## src/rtl/mem_stage_pkg.sv

```systemverilog
// Shared types and constants for the MIPS32 memory-access stage.
// Load/store op codes, FSM states and the data-memory command payload.
package mem_stage_pkg;

  localparam int unsigned XLEN     = 32;
  localparam int unsigned BE_W     = XLEN / 8;
  localparam int unsigned OP_W     = 4;
  localparam int unsigned REG_AW   = 5;
  localparam int unsigned WB_SRC_W = 2;

  typedef enum logic [OP_W-1:0] {
    MEM_OP_NONE = 4'd0,
    MEM_OP_LB   = 4'd1,
    MEM_OP_LBU  = 4'd2,
    MEM_OP_LH   = 4'd3,
    MEM_OP_LHU  = 4'd4,
    MEM_OP_LW   = 4'd5,
    MEM_OP_SB   = 4'd6,
    MEM_OP_SH   = 4'd7,
    MEM_OP_SW   = 4'd8
  } mem_op_e;

  typedef enum logic [1:0] {
    ST_IDLE = 2'd0,
    ST_WAIT = 2'd1,
    ST_DONE = 2'd2
  } state_e;

  // Per-access command presented on the data-memory bus.
  typedef struct packed {
    logic            we;
    logic [BE_W-1:0] be;
    logic [XLEN-1:0] wdata;
  } dmem_cmd_t;

  function automatic logic op_is_load(logic [OP_W-1:0] op);
    return (op == MEM_OP_LB) || (op == MEM_OP_LBU) || (op == MEM_OP_LH) ||
           (op == MEM_OP_LHU) || (op == MEM_OP_LW);
  endfunction

  function automatic logic op_is_store(logic [OP_W-1:0] op);
    return (op == MEM_OP_SB) || (op == MEM_OP_SH) || (op == MEM_OP_SW);
  endfunction

endpackage

```

## src/rtl/mem_stage_if.sv

```systemverilog
// Data-memory req/ack bus between the memory stage and the data memory.
interface mem_stage_if;
  import mem_stage_pkg::*;

  logic            req;
  logic            we;
  logic [XLEN-1:0] addr;
  logic [BE_W-1:0] be;
  logic [XLEN-1:0] wdata;
  logic            ack;
  logic [XLEN-1:0] rdata;

  modport master (
    output req, we, addr, be, wdata,
    input  ack, rdata
  );

  modport slave (
    input  req, we, addr, be, wdata,
    output ack, rdata
  );

endinterface

```

## src/rtl/mem_align.sv

```systemverilog
// Combinational lane logic: store replication/byte enables, load extraction
// and sign/zero extension, plus alignment checking.
module mem_align
  import mem_stage_pkg::*;
(
  input  logic [OP_W-1:0] op,
  input  logic [1:0]      addr_lo,
  input  logic [XLEN-1:0] store_data,
  input  logic [XLEN-1:0] rdata,
  output logic            is_mem_c,
  output logic            is_store_c,
  output logic            misaligned_c,
  output dmem_cmd_t       cmd_c,
  output logic [XLEN-1:0] load_data_c
);

  logic [7:0]  rd_byte;
  logic [15:0] rd_half;

  // Little-endian lane select from the read word.
  always_comb begin
    rd_byte = rdata[{addr_lo, 3'b000} +: 8];
    rd_half = addr_lo[1] ? rdata[31:16] : rdata[15:0];
  end

  always_comb begin
    is_store_c   = op_is_store(op);
    is_mem_c     = op_is_load(op) | is_store_c;
    misaligned_c = 1'b0;
    cmd_c        = '0;
    load_data_c  = '0;
    if (op_is_load(op)) begin
      cmd_c.be = '1;
    end
    case (op)
      MEM_OP_LB:  load_data_c = {{24{rd_byte[7]}}, rd_byte};
      MEM_OP_LBU: load_data_c = {24'h0, rd_byte};
      MEM_OP_LH: begin
        misaligned_c = addr_lo[0];
        load_data_c  = {{16{rd_half[15]}}, rd_half};
      end
      MEM_OP_LHU: begin
        misaligned_c = addr_lo[0];
        load_data_c  = {16'h0, rd_half};
      end
      MEM_OP_LW: begin
        misaligned_c = |addr_lo;
        load_data_c  = rdata;
      end
      MEM_OP_SB: begin
        cmd_c.we    = 1'b1;
        cmd_c.wdata = {4{store_data[7:0]}};
        cmd_c.be    = BE_W'(4'b0001) << addr_lo;
      end
      MEM_OP_SH: begin
        misaligned_c = addr_lo[0];
        cmd_c.we     = 1'b1;
        cmd_c.wdata  = {2{store_data[15:0]}};
        cmd_c.be     = addr_lo[1] ? 4'b1100 : 4'b0011;
      end
      MEM_OP_SW: begin
        misaligned_c = |addr_lo;
        cmd_c.we     = 1'b1;
        cmd_c.wdata  = store_data;
        cmd_c.be     = '1;
      end
      default: ;
    endcase
  end

endmodule

```

## src/rtl/mem_stage.sv

```systemverilog
// MIPS32 memory-access stage: issues byte-enabled req/ack accesses, stalls the
// upstream pipeline while an access is outstanding and bubbles mem_wb meanwhile.
module mem_stage
  import mem_stage_pkg::*;
#(
  parameter int unsigned TIMEOUT = 16,
  parameter int unsigned CNT_W   = 8
) (
  input  logic                clk,
  input  logic                rst,
  input  logic [XLEN-1:0]     ex_alu_result,
  input  logic [XLEN-1:0]     ex_store_data,
  input  logic [OP_W-1:0]     ex_mem_op,
  input  logic                ex_reg_wr,
  input  logic [REG_AW-1:0]   ex_waddr,
  input  logic [WB_SRC_W-1:0] ex_reg_wb_src,
  output logic [XLEN-1:0]     mem_mem_data,
  output logic [XLEN-1:0]     mem_alu_result,
  output logic                mem_reg_wr,
  output logic [REG_AW-1:0]   mem_waddr,
  output logic [WB_SRC_W-1:0] mem_reg_wb_src,
  output logic                mem_stall,
  output logic                mem_addr_err,
  output logic                mem_bus_err,
  mem_stage_if.master         dmem
);

  state_e          state_q, state_d;
  logic [CNT_W-1:0] cnt_q, cnt_d;
  logic [XLEN-1:0] data_q, data_d;
  logic            abort_q, abort_d;

  logic            is_mem, is_store, misaligned;
  dmem_cmd_t       cmd;
  logic [XLEN-1:0] load_data;
  logic            req, stall, reg_wr, addr_err, bus_err;
  logic            timeout_hit;

  mem_align u_align (
    .op           (ex_mem_op),
    .addr_lo      (ex_alu_result[1:0]),
    .store_data   (ex_store_data),
    .rdata        (dmem.rdata),
    .is_mem_c     (is_mem),
    .is_store_c   (is_store),
    .misaligned_c (misaligned),
    .cmd_c        (cmd),
    .load_data_c  (load_data)
  );

  assign timeout_hit = (TIMEOUT != 0) && (cnt_q == CNT_W'(TIMEOUT));

  always_ff @(posedge clk) begin
    if (rst) begin
      state_q <= ST_IDLE;
      cnt_q   <= '0;
      data_q  <= '0;
      abort_q <= 1'b0;
    end else begin
      state_q <= state_d;
      cnt_q   <= cnt_d;
      data_q  <= data_d;
      abort_q <= abort_d;
    end
  end

  // Next state, capture and control; reset gates everything visible.
  always_comb begin
    state_d  = state_q;
    cnt_d    = cnt_q;
    data_d   = data_q;
    abort_d  = abort_q;
    req      = 1'b0;
    stall    = 1'b0;
    reg_wr   = ex_reg_wr;
    addr_err = 1'b0;
    bus_err  = 1'b0;

    case (state_q)
      ST_IDLE: begin
        abort_d = 1'b0;
        if (is_mem && misaligned) begin
          addr_err = 1'b1;
          reg_wr   = 1'b0;
        end else if (is_mem) begin
          req    = 1'b1;
          stall  = 1'b1;
          reg_wr = 1'b0;
          if (dmem.ack) begin
            if (!is_store) begin
              data_d = load_data;
            end
            state_d = ST_DONE;
          end else begin
            cnt_d   = '0;
            state_d = ST_WAIT;
          end
        end
      end

      ST_WAIT: begin
        stall  = 1'b1;
        reg_wr = 1'b0;
        if (timeout_hit) begin
          bus_err = 1'b1;
          abort_d = 1'b1;
          state_d = ST_DONE;
        end else begin
          req   = 1'b1;
          cnt_d = cnt_q + CNT_W'(1);
          if (dmem.ack) begin
            if (!is_store) begin
              data_d = load_data;
            end
            state_d = ST_DONE;
          end
        end
      end

      ST_DONE: begin
        reg_wr  = ex_reg_wr & ~abort_q;
        state_d = ST_IDLE;
      end

      default: state_d = ST_IDLE;
    endcase

    if (rst) begin
      req      = 1'b0;
      stall    = 1'b0;
      reg_wr   = 1'b0;
      addr_err = 1'b0;
      bus_err  = 1'b0;
    end
  end

  assign mem_mem_data   = rst ? '0 : data_q;
  assign mem_alu_result = ex_alu_result;
  assign mem_reg_wr     = reg_wr;
  assign mem_waddr      = ex_waddr;
  assign mem_reg_wb_src = ex_reg_wb_src;
  assign mem_stall      = stall;
  assign mem_addr_err   = addr_err;
  assign mem_bus_err    = bus_err;

  assign dmem.req   = req;
  assign dmem.we    = req & cmd.we;
  assign dmem.addr  = {ex_alu_result[XLEN-1:2], 2'b00};
  assign dmem.be    = cmd.be;
  assign dmem.wdata = cmd.wdata;

endmodule

```

## src/flat_wrapper.sv

```systemverilog
// flat-port wrapper written by rule: the top's interface ports become plain ports
module mem_stage_flat import mem_stage_pkg::*;
#(
  parameter int unsigned TIMEOUT = 16,
  parameter int unsigned CNT_W   = 8
)
  (clk, rst, ex_alu_result, ex_store_data, ex_mem_op, ex_reg_wr, ex_waddr, ex_reg_wb_src, mem_mem_data, mem_alu_result, mem_reg_wr, mem_waddr, mem_reg_wb_src, mem_stall, mem_addr_err, mem_bus_err, dmem_req, dmem_we, dmem_addr, dmem_be, dmem_wdata, dmem_ack, dmem_rdata);
  mem_stage_if dmem_i ();
  input  logic clk;
  input  logic rst;
  input  logic [XLEN-1:0] ex_alu_result;
  input  logic [XLEN-1:0] ex_store_data;
  input  logic [OP_W-1:0] ex_mem_op;
  input  logic ex_reg_wr;
  input  logic [REG_AW-1:0] ex_waddr;
  input  logic [WB_SRC_W-1:0] ex_reg_wb_src;
  output logic [XLEN-1:0] mem_mem_data;
  output logic [XLEN-1:0] mem_alu_result;
  output logic mem_reg_wr;
  output logic [REG_AW-1:0] mem_waddr;
  output logic [WB_SRC_W-1:0] mem_reg_wb_src;
  output logic mem_stall;
  output logic mem_addr_err;
  output logic mem_bus_err;
  output wire logic [$bits(dmem_i.req)-1:0] dmem_req;
  output wire logic [$bits(dmem_i.we)-1:0] dmem_we;
  output wire logic [$bits(dmem_i.addr)-1:0] dmem_addr;
  output wire logic [$bits(dmem_i.be)-1:0] dmem_be;
  output wire logic [$bits(dmem_i.wdata)-1:0] dmem_wdata;
  input wire logic [$bits(dmem_i.ack)-1:0] dmem_ack;
  input wire logic [$bits(dmem_i.rdata)-1:0] dmem_rdata;
  assign dmem_req = dmem_i.req;
  assign dmem_we = dmem_i.we;
  assign dmem_addr = dmem_i.addr;
  assign dmem_be = dmem_i.be;
  assign dmem_wdata = dmem_i.wdata;
  assign dmem_i.ack = dmem_ack;
  assign dmem_i.rdata = dmem_rdata;
  mem_stage #(.TIMEOUT(TIMEOUT), .CNT_W(CNT_W)) u_core (.clk(clk), .rst(rst), .ex_alu_result(ex_alu_result), .ex_store_data(ex_store_data), .ex_mem_op(ex_mem_op), .ex_reg_wr(ex_reg_wr), .ex_waddr(ex_waddr), .ex_reg_wb_src(ex_reg_wb_src), .mem_mem_data(mem_mem_data), .mem_alu_result(mem_alu_result), .mem_reg_wr(mem_reg_wr), .mem_waddr(mem_waddr), .mem_reg_wb_src(mem_reg_wb_src), .mem_stall(mem_stall), .mem_addr_err(mem_addr_err), .mem_bus_err(mem_bus_err), .dmem(dmem_i));
endmodule
```

## config.mk

```make
export PLATFORM = ihp-sg13g2
export DESIGN_NAME = mem_stage_flat
export DESIGN_NICKNAME = d
export VERILOG_FILES = /design/src/rtl/mem_stage_pkg.sv /design/src/rtl/mem_stage_if.sv /design/src/rtl/mem_align.sv /design/src/rtl/mem_stage.sv /design/src/flat_wrapper.sv
export SDC_FILE = /design/constraint.sdc
export NUM_CORES = 1
export LEC_CHECK = 0
export ABC_CLOCK_PERIOD_IN_PS = 4600
export BUFFER_PORTS_ARGS = -buffer_cell sg13g2_buf_2
export CORE_MARGIN = 18
export CORE_UTILIZATION = 35
export DETAILED_ROUTE_END_ITERATION = 7
export SLEW_MARGIN = 30
export SYNTH_ARGS = -nofsm -noshare
export SYNTH_HDL_FRONTEND = slang
export SYNTH_SLANG_ARGS = --single-unit
```

## constraint.sdc

```tcl
create_clock -name clk -period 4.6 [get_ports clk]
set_input_delay 0.92 -clock clk [delete_from_list [all_inputs] [get_ports clk]]
set_output_delay 0.92 -clock clk [all_outputs]
set_load 0.01 [all_outputs]
```

==> run_results.csv, run 1 <==
group,metric,value,unit
timing,clock_skew,4.57,ps
worst_setup_path,path_class,"primary input to primary output",
worst_hold_path,min_path_cells,2,
worst_setup_path,cp_max_fo,8,
timing,max_slew_margin,75.5,%
global_route,antenna_found_initial,0,
logic_synthesis,seq_area_frac_synth,30.3,%
timing,maxSlewViolCount,0,
clocking,clk_pin_slew_worst_paths,30,ps
logic_synthesis,synthCells,534,
final_layout,area_delta_synth_final,17.6,%
route,via_per_inst,5.95,
timing,finalHoldViolations,0,
worst_setup_path,cp.required,3680,ps
floorplan,die_h,177,µm
global_route,grt_usage,7.89,%
logic_synthesis,yosysTopAreaCell,"dfrbpq_1",
route,metal4WireLength,869,µm
logic_synthesis,yosys_warnings,1,
floorplan,dieArea,0.0313,mm²
clocking,ctsHtreeMaxLevel,3,
placement,port_buffers,149,
logic_synthesis,ys.flop_type,"dfrbpq_1",
clocking,clk_path_buf_depth,2,
timing,fmax,316,MHz
logic_synthesis,yosysUniqueCellTypes,34,
logic_synthesis,syn-cell-area,0.00695,mm²
placement,dpl_cell_area,0.00793,mm²
worst_hold_path,min_to,"u_core.data_q[3]$_SDFFE_PP0P_",
route,drtPass1Iterations,4,
worst_setup_path,worstPathArrival,2250,ps
worst_setup_path,reg2reg_from,"u_core.cnt_q[5]$_SDFFE_PP0P_",
pwr,pwr_density_cell,115,mW/mm²
logic_synthesis,synth_top_area_share,30.3,%
final_layout,fin_util,41.5,%
floorplan,start_util,35.3,%
final_layout,fin_nets,774,
worst_setup_path,reg2regPathDepth,8,
global_route,grt_pass1_wl,27900,µm
timing,setup_violations,0,
worst_setup_path,rr_endpoint,"u_core.data_q[26]$_SDFFE_PP0P_",
clocking,cts-resized-gates,0,
worst_hold_path,hold_start,"u_core.data_q[3]$_SDFFE_PP0P_",
final_layout,multi_input_area,0.00359,mm²
floorplan,core,0.0197,mm²
route,drtIter0Drc,183,
route,wire_per_inst,27.8,µm
clocking,cts_sinks,43,
clocking,cts_setup_buffers,0,
clocking,insertion_delay,180,ps
floorplan,die_x,177,µm
outcome,status,"finished clean",
pwr,power.total,0.940,mW
timing,period_minus_slack,3170,ps
clocking,root_buffer,"buf_8",
placement,place_congestion,0.531,
clocking,cts_tree,"built",
worst_setup_path,start_kind,"primary input",
pwr,peakVddDrop,1.99,mV
route,wl_metal3,7990,µm
global_route,gr-total-overflow,0,
final_layout,drive_above_1_share,24.3,%
logic_synthesis,synth_area_per_cell,13.0,µm²
worst_setup_path,reg2reg_slack,2790,ps
final_layout,seqCellArea,0.00211,mm²
clocking,cts_buffers,9,
final_layout,fill_cells,1261,
timing,tightest_slew,613,ps
worst_hold_path,hold_path.class,"register to register",
flow_run,drv_cap,0,
clocking,ctsHoldBuffers,0,
route,metal2Wirelength,9650,µm
global_route,grt_max_degree,9,
route,drc_errors,0,
logic_synthesis,ys_ff_latch,43,
placement,hpwl,15500,µm
pwr,cellLeakagePower,753,nW
timing,drv_fanout,0,
final_layout,most-common-layout-cells,"buf_2 (149), inv_1 (47), nor2_1 (45), buf_1 (45), mux2_1 (44)",
final_layout,finish.instance_area,0.00817,mm²
timing,period_share,68.8,%
timing,rsz0062_at_grt,"no",
timing,tns,0,ps
floorplan,taps,0,
floorplan,rows,37,
final_layout,diodes,0,
final_layout,layout_commonest_cell,"buf_2",
route,totalWireLength,18500,µm
floorplan,pin_count,256,
logic_synthesis,synth_area_leaders,"dfrbpq_1 (30%), mux2_1 (11%), buf_1 (11%)",
worst_setup_path,end_kind,"primary output",
route,vias,3961,
route,ant_nets,0,
global_route,grt_pass1_vias,4010,
[cell type report]
cell class / count / area share [%]
Tie cell: 45 / 4.00
Inverter: 42 / 2.80
Clock inverter: 5 / 0.333
Timing Repair Buffer: 194 / 20.5
Sequential cell: 43 / 25.8
Multi-Input combinational cell: 328 / 44.0
Clock buffer: 9 / 2.60
[metrics by stage]
stage,setup WS (ps),hold WS [ps],cells
after detailed placement,1450,284,652
after global routing,1320,300,666
final,1430,290,666
after global placement,1500,282,652
after floorplan,1790,264,577
after CTS,1440,291,666
[state kept, by name, summed over array words and instances (netlist names)]
name	count
u_core.data_q	32
u_core.cnt_q	8
u_core.state_q	2
u_core.abort_q	1
[where the power goes]
group | internal [mW] | switching [mW]
clock network | 0.147 | 0.108
registers | 0.518 | 0.00363
logic | 0.0730 | 0.0888
total | 0.738 | 0.201
[kinds of logic after synthesis]
family | after synthesis | synth area share (%)
AO/OA/AOI/OAI | 105 | 15.7
XOR/XNOR | 1 | 0.209
buffers and inverters | 161 | 17.8
flip-flops | 43 | 30.3
multiplexers | 45 | 12.0
other | 2 | 0.209
AND/OR/NAND/NOR | 177 | 23.7
[worst max-delay path by stage]
stage | endpoint | depth (start not counted) | startpoint
after detailed placement | dmem_wdata[15] | 8 | ex_mem_op[1]
after floorplan | dmem_we | 9 | ex_mem_op[2]
after global placement | dmem_wdata[15] | 8 | ex_mem_op[1]
after CTS | dmem_wdata[15] | 8 | ex_mem_op[1]
after global routing | dmem_wdata[11] | 8 | ex_mem_op[1]
final | dmem_wdata[11] | 8 | ex_mem_op[1]
[critical path, stage by stage]
cell	delay [ps]
buf_2	60
buf_1	150
buf_1	190
nand2_2	100
nor3_1	490
a22oi_1	190
inv_1	60
buf_2	90
[synth_stat cells, types with 10 or more instances]
cell and number:
nor2b_1 38, a22oi_1 39, nand3_1 12, a21oi_1 43, and2_1 15, buf_1 102, inv_1 42, mux2_1 44
a221oi_1 10, nor2_1 45, dfrbpq_1 43, nor3_1 24
[per-layer routing]
metal / vias to the layer above / GRT usage (%) / share of wire, %
Metal4: 0 / 0.435 / 4.7
Metal1: 2004 / - / -
Metal2: 1819 / 19.4 / 52
Metal3: 138 / 12.6 / 43
Metal5: - / 0 / 0
No activity file was read; power rests on OpenSTA's default activity.
==> inputs of run 2 (changes only) <==
Settings changed: ABC_CLOCK_PERIOD_IN_PS 4600 to 2900, PLACE_DENSITY from default to 0.67.
Clock period 4.6 ns to 2.9 ns, I/O delays scaled along.
==> run 2 against run 1 <==
Combinational power is 58% higher. Sequential share of layout area barely moved. First-iteration DRC count is 11% higher. Routed wire length is 1.3% lower.
==> run_results.csv, run 2 (synthesis gave the netlist of run 1 again) <==
group,metric,value,unit
route,ant_nets,0,
clocking,cts_sinks,43,
worst_setup_path,cp.required,2320,ps
final_layout,largest_register_ffs,32,
route,totalWireLength,18300,µm
placement,port_buffers,149,
worst_setup_path,cp_max_fo,8,
final_layout,area_delta_synth_final,17.7,%
global_route,grt_pass1_wl,27400,µm
route,via_per_inst,5.91,
final_layout,layout_commonest_cell,"buf_2",
timing,period_share,80.5,%
final_layout,drive_above_1_share,24.3,%
route,wire_per_inst,27.4,µm
global_route,grt_usage,7.67,%
placement,place_congestion,0.509,
global_route,grt_pass1_vias,3971,
worst_setup_path,end_kind,"primary output",
clocking,root_buffer,"buf_8",
route,drtPass1Iterations,4,
clocking,insertion_delay,170,ps
pwr,pwr_density_cell,181,mW/mm²
pwr,cellLeakagePower,749,nW
floorplan,core,0.0197,mm²
placement,place_ws,544,ps
final_layout,top_regs,"u_core.data_q: 32 flops, u_core.cnt_q: 8 flops, u_core.state_q: 2 flops",
clocking,cts_setup_buffers,0,
floorplan,dieArea,0.0313,mm²
floorplan,die_x,177,µm
timing,finalHoldViolations,0,
clocking,cts_buffers,9,
worst_setup_path,start_kind,"primary input",
final_layout,diodes,0,
timing,clock_skew,3.25,ps
floorplan,start_util,35.3,%
route,drtIter0Drc,204,
pwr,power.total,1.48,mW
floorplan,pin_count,256,
timing,fmax,429,MHz
final_layout,most-common-layout-cells,"buf_2 (149), inv_1 (47), buf_1 (46)",
timing,period_minus_slack,2330,ps
clocking,clk_path_buf_depth,2,
clocking,cts-resized-gates,0,
timing,drv_fanout,0,
clocking,ctsHtreeMaxLevel,3,
route,vias,3945,
clocking,clk_pin_slew_worst_paths,30,ps
global_route,grt_max_degree,9,
floorplan,die_h,177,µm
worst_setup_path,path_class,"primary input to primary output",
timing,rsz0062_at_grt,"no",
floorplan,rows,37,
floorplan,taps,0,
global_route,gr-total-overflow,0,
final_layout,regMostFlops,"u_core.data_q",
route,drc_errors,0,
flow_run,drv_cap,0,
timing,setup_ws,567,ps
timing,tightest_slew,540,ps
timing,setup_violations,0,
final_layout,fin_nets,775,
timing,maxSlewViolCount,0,
placement,hpwl,15400,µm
clocking,ctsHoldBuffers,0,
timing,tns,0,ps
outcome,status,"finished clean",
worst_hold_path,hold_path.class,"register to register",
global_route,antenna_found_initial,0,
pwr,peakVddDrop,1.90,mV
clocking,cts_tree,"built",
worst_setup_path,worstPathArrival,1750,ps
timing,max_slew_margin,78.5,%
run 2: per-layer routing:
metal | up-vias | routed length [µm] | global-route usage, %
Metal1 | 1999 | - | -
Metal3 | 139 | 7780 | 11.8
Metal5 | - | 0 | 0
Metal2 | 1807 | 9670 | 19.4
Metal4 | 0 | 812 | 0.333
run 2: final cells by class:
class | count | area [µm²]
fillers | 1280 | 11500
tie cells | 45 | 327
repair buffers | 195 | 1690
clock inverters | 5 | 27.2
flip-flops and latches | 43 | 2110
inverters | 42 | 229
multi-input cells | 328 | 3590
clock buffers | 9 | 212
run 2: report_power, final:
| group | internal, mW | switching, mW |
|---|---|---|
| sequential | 0.822 | 0.00578 |
| combinational | 0.116 | 0.140 |
| clock | 0.233 | 0.159 |
| total | 1.17 | 0.305 |
run 2: worst max-delay path: stages:
cell and delay (ps):
buf_2 60, buf_1 130, nor4_1 320, or2_1 220
buf_1 190, nor2b_1 140, buf_2 110
run 2: worst paths after layout:
check	startpoint	to	slack, ps	depth (start not counted)
min reg2reg	u_core.data_q[2]$_SDFFE_PP0P_	u_core.data_q[2]$_SDFFE_PP0P_	290	2
max	ex_mem_op[1]	dmem_we	570	7
min	u_core.data_q[2]$_SDFFE_PP0P_	u_core.data_q[2]$_SDFFE_PP0P_	290	2
max reg2reg	u_core.cnt_q[5]$_SDFFE_PP0P_	u_core.data_q[31]$_SDFFE_PP0P_	1320	7
run 2: through the flow:
stage | cell area [µm²] | std cells | hold slack (ps) | util (%)
after floorplan | 7260 | 577 | 264 | -
after global placement | 7940 | 653 | 285 | 40.4
after detailed placement | 7940 | 653 | 282 | 40.4
after CTS | 8180 | 667 | 289 | 41.6
after global routing | 8180 | 667 | 304 | 41.6
final | 8180 | 667 | 288 | 41.6
==> inputs of run 3 (changes only) <==
Settings changed: ABC_AREA from default to 1, ABC_CLOCK_PERIOD_IN_PS 2900 to 2400, PLACE_DENSITY 0.67 to default.
Clock period 2.9 ns to 2.4 ns, I/O delays scaled along.
==> run 3 against run 2 <==
Synthesized cell count is 22% higher. Register-to-register slack worse by 450 ps. Die area hardly changed. Sequential power is 29% higher. Area after synthesis hardly changed.
==> run_results.csv, run 3 <==
group,metric,value,unit
placement,port_buffers,149,
final_layout,finish.instance_area,0.00840,mm²
pwr,p_clk_share,24.0,%
floorplan,rows,37,
clocking,clk_pin_slew_worst_paths,30,ps
timing,period_share,90.6,%
route,via_per_inst,5.16,
timing,fmax,460,MHz
final_layout,diodes,0,
logic_synthesis,synth_top_area_share,30.3,%
timing,tightest_slew,416,ps
floorplan,pin_count,256,
worst_hold_path,hold_path.class,"register to register",
final_layout,fin_util,42.9,%
route,metal2Wirelength,8530,µm
clocking,cts-resized-gates,0,
logic_synthesis,ys.flop_type,"dfrbpq_1",
logic_synthesis,yosysTopAreaCell,"dfrbpq_1",
logic_synthesis,synth_area_leaders,"dfrbpq_1 (30%), nand2_1 (13%), nor2_1 (9.9%)",
final_layout,most-common-layout-cells,"buf_2 (152), nand2_1 (128), nor2_1 (95)",
worst_setup_path,cp.required,1920,ps
logic_synthesis,yosys-top-cells-count,"nand2_1 (128), nor2_1 (95), buf_1 (92)",
route,totalWireLength,17400,µm
clocking,clk_path_buf_depth,2,
worst_setup_path,critPathMostFrequentCell,"buf_2",
final_layout,fin_nets,911,
logic_synthesis,yosysUniqueCellTypes,30,
outcome,status,"finished clean",
logic_synthesis,seq_area_frac_synth,30.3,%
global_route,grt_pass1_wl,26800,µm
final_layout,drive_above_1_share,21.8,%
worst_setup_path,cp_max_fo,8,
global_route,antenna_found_initial,0,
pwr,peakVddDrop,5.18,mV
logic_synthesis,synth_area_per_cell,10.6,µm²
final_layout,area_delta_synth_final,21.0,%
timing,drv_fanout,0,
floorplan,taps,0,
pwr,p_seq_share,54.1,%
floorplan,core,0.0196,mm²
worst_hold_path,min_path_cells,2,
global_route,grt_max_degree,9,
timing,finalHoldViolations,0,
global_route,grt_usage,7.47,%
logic_synthesis,ys_ff_latch,43,
pwr,p_switching,0.461,mW
floorplan,start_util,35.4,%
logic_synthesis,yosysMostFrequentCell,"nand2_1",
final_layout,instances_no_fill,803,
placement,hpwl,14800,µm
global_route,gr-total-overflow,0,
clocking,insertion_delay,170,ps
logic_synthesis,synthCells,653,
global_route,grt_pass1_vias,4383,
clocking,cts_tree,"built",
worst_setup_path,reg2regPathDepth,10,
clocking,ctsHtreeMaxLevel,3,
worst_setup_path,worstPathArrival,1700,ps
timing,setup_ws,225,ps
placement,dpl_cell_area,0.00816,mm²
clocking,ctsHoldBuffers,0,
final_layout,fill_cells,1361,
worst_setup_path,cp_cell_sequence,"buf_2 > inv_1 > nand2_2 > nor2_2 > inv_1 > nor2_1 > buf_2 > buf_1 > a22oi_1 > o21ai_1 > buf_2",
logic_synthesis,yosys_warnings,1,
floorplan,dieArea,0.0313,mm²
route,wl_metal3,8570,µm
pwr,pwr-share-comb,21.8,%
timing,rsz0062_at_grt,"no",
route,wire_per_inst,21.7,µm
placement,place_congestion,0.591,
route,drtIter0Drc,176,
worst_setup_path,path_class,"primary input to primary output",
pwr,p_int,1.52,mW
flow_run,drv_cap,0,
placement,place_ws,208,ps
floorplan,die_h,177,µm
clocking,cts_buffers,9,
logic_synthesis,syn-cell-area,0.00695,mm²
timing,tns,0,ps
pwr,cellLeakagePower,716,nW
final_layout,top_regs,"u_core.data_q: 32 flops, u_core.cnt_q: 8 flops, u_core.state_q: 2 flops",
route,vias,4140,
final_layout,largest_register_ffs,32,
pwr,pwr_density_cell,236,mW/mm²
worst_setup_path,slowest_stage,"nor2_2",
timing,max_slew_margin,83.4,%
floorplan,die_x,177,µm
clocking,root_buffer,"buf_8",
worst_setup_path,crit_path_max_incr_delay,170,ps
worst_setup_path,end_kind,"primary output",
timing,period_minus_slack,2180,ps
route,metal4WireLength,294,µm
timing,maxSlewViolCount,0,
placement,dp.cells,789,
clocking,cts_setup_buffers,0,
timing,setup_violations,0,
route,drc_errors,0,
route,drtPass1Iterations,4,
route,ant_nets,0,
timing,clock_skew,3.44,ps
pwr,p_sw_share,23.3,%
worst_setup_path,start_kind,"primary input",
final_layout,layout_commonest_cell,"buf_2",
clocking,cts_sinks,43,
final_layout,regMostFlops,"u_core.data_q",
[run 3: cell types whose count changed after synthesis, moves of 19 or more]
| cell | change |
|---|---|
| nand2_1 | +120 |
| nor2b_1 | +19 |
| a22oi_1 | -31 |
| nand3_1 | +29 |
| mux2_1 | -44 |
| nor2_1 | +50 |
| o21ai_1 | +44 |
| a21oi_1 | -23 |
[run 3: cell families after synthesis]
family                    Yosys count  synth area share [%]
AOI/OAI and AO/OA                  84                  11.4
and+or+nand+nor                   360                  41.7
xor gates and xnor gates            1                 0.209
DFF                                43                  30.3
buffers and inverters             163                  16.2
other                               2                 0.209
[run 3: final timing paths]
kind,from,slack (ps),end
max,ex_mem_op[3],220,dmem_wdata[24]
min,u_core.cnt_q[5]$_SDFFE_PP0P_,300,u_core.cnt_q[5]$_SDFFE_PP0P_
max reg2reg,u_core.state_q[0]$_SDFFE_PP0P_,870,u_core.data_q[12]$_SDFFE_PP0P_
min reg2reg,u_core.cnt_q[5]$_SDFFE_PP0P_,300,u_core.cnt_q[5]$_SDFFE_PP0P_
[run 3: layout make-up]
type / instances / area, µm² / share of cell area (%)
Timing Repair Buffer: 195 / 1690 / 20.1
Tie cell: 45 / 327 / 3.89
Sequential cell: 43 / 2110 / 25.1
Multi-Input combinational cell: 445 / 3700 / 44.0
Clock inverter: 5 / 27.2 / 0.324
Inverter: 61 / 339 / 4.04
Clock buffer: 9 / 212 / 2.53
[run 3: layer usage]
| metal | GRT usage [%] | part of all wire (%) | vias to the layer above |
|---|---|---|---|
| Metal1 | - | - | 2259 |
| Metal3 | 13.2 | 49 | 49 |
| Metal4 | 0.145 | 1.7 | 0 |
| Metal5 | 0 | 0 | - |
| Metal2 | 16.9 | 49 | 1832 |
[run 3: power by group through the flow]
stage / Combinational (mW) / Sequential [mW] / Clock, mW
6_report: 0.433 / 1.07 / 0.477
3_3_place_gp: 0.434 / 1.08 / 0
4_1_cts: 0.437 / 1.07 / 0.490
2_1_floorplan: 0.314 / 1.08 / 0
5_1_grt: 0.491 / 1.08 / 0.520
3_5_place_dp: 0.435 / 1.08 / 0
[run 3: stage by stage]
stage	power, mW	hold slack, ps
after floorplan	1.39	279
after global placement	1.52	287
after detailed placement	1.52	296
after CTS	2.00	305
after global routing	2.09	319
final	1.98	300
[run 3: critical path, delay by kind of cell]
family                 cells  cell delay [ps]
AO/OA/AOI/OAI              2              150
buffers and inverters      6              670
AND/OR/NAND/NOR            3              390
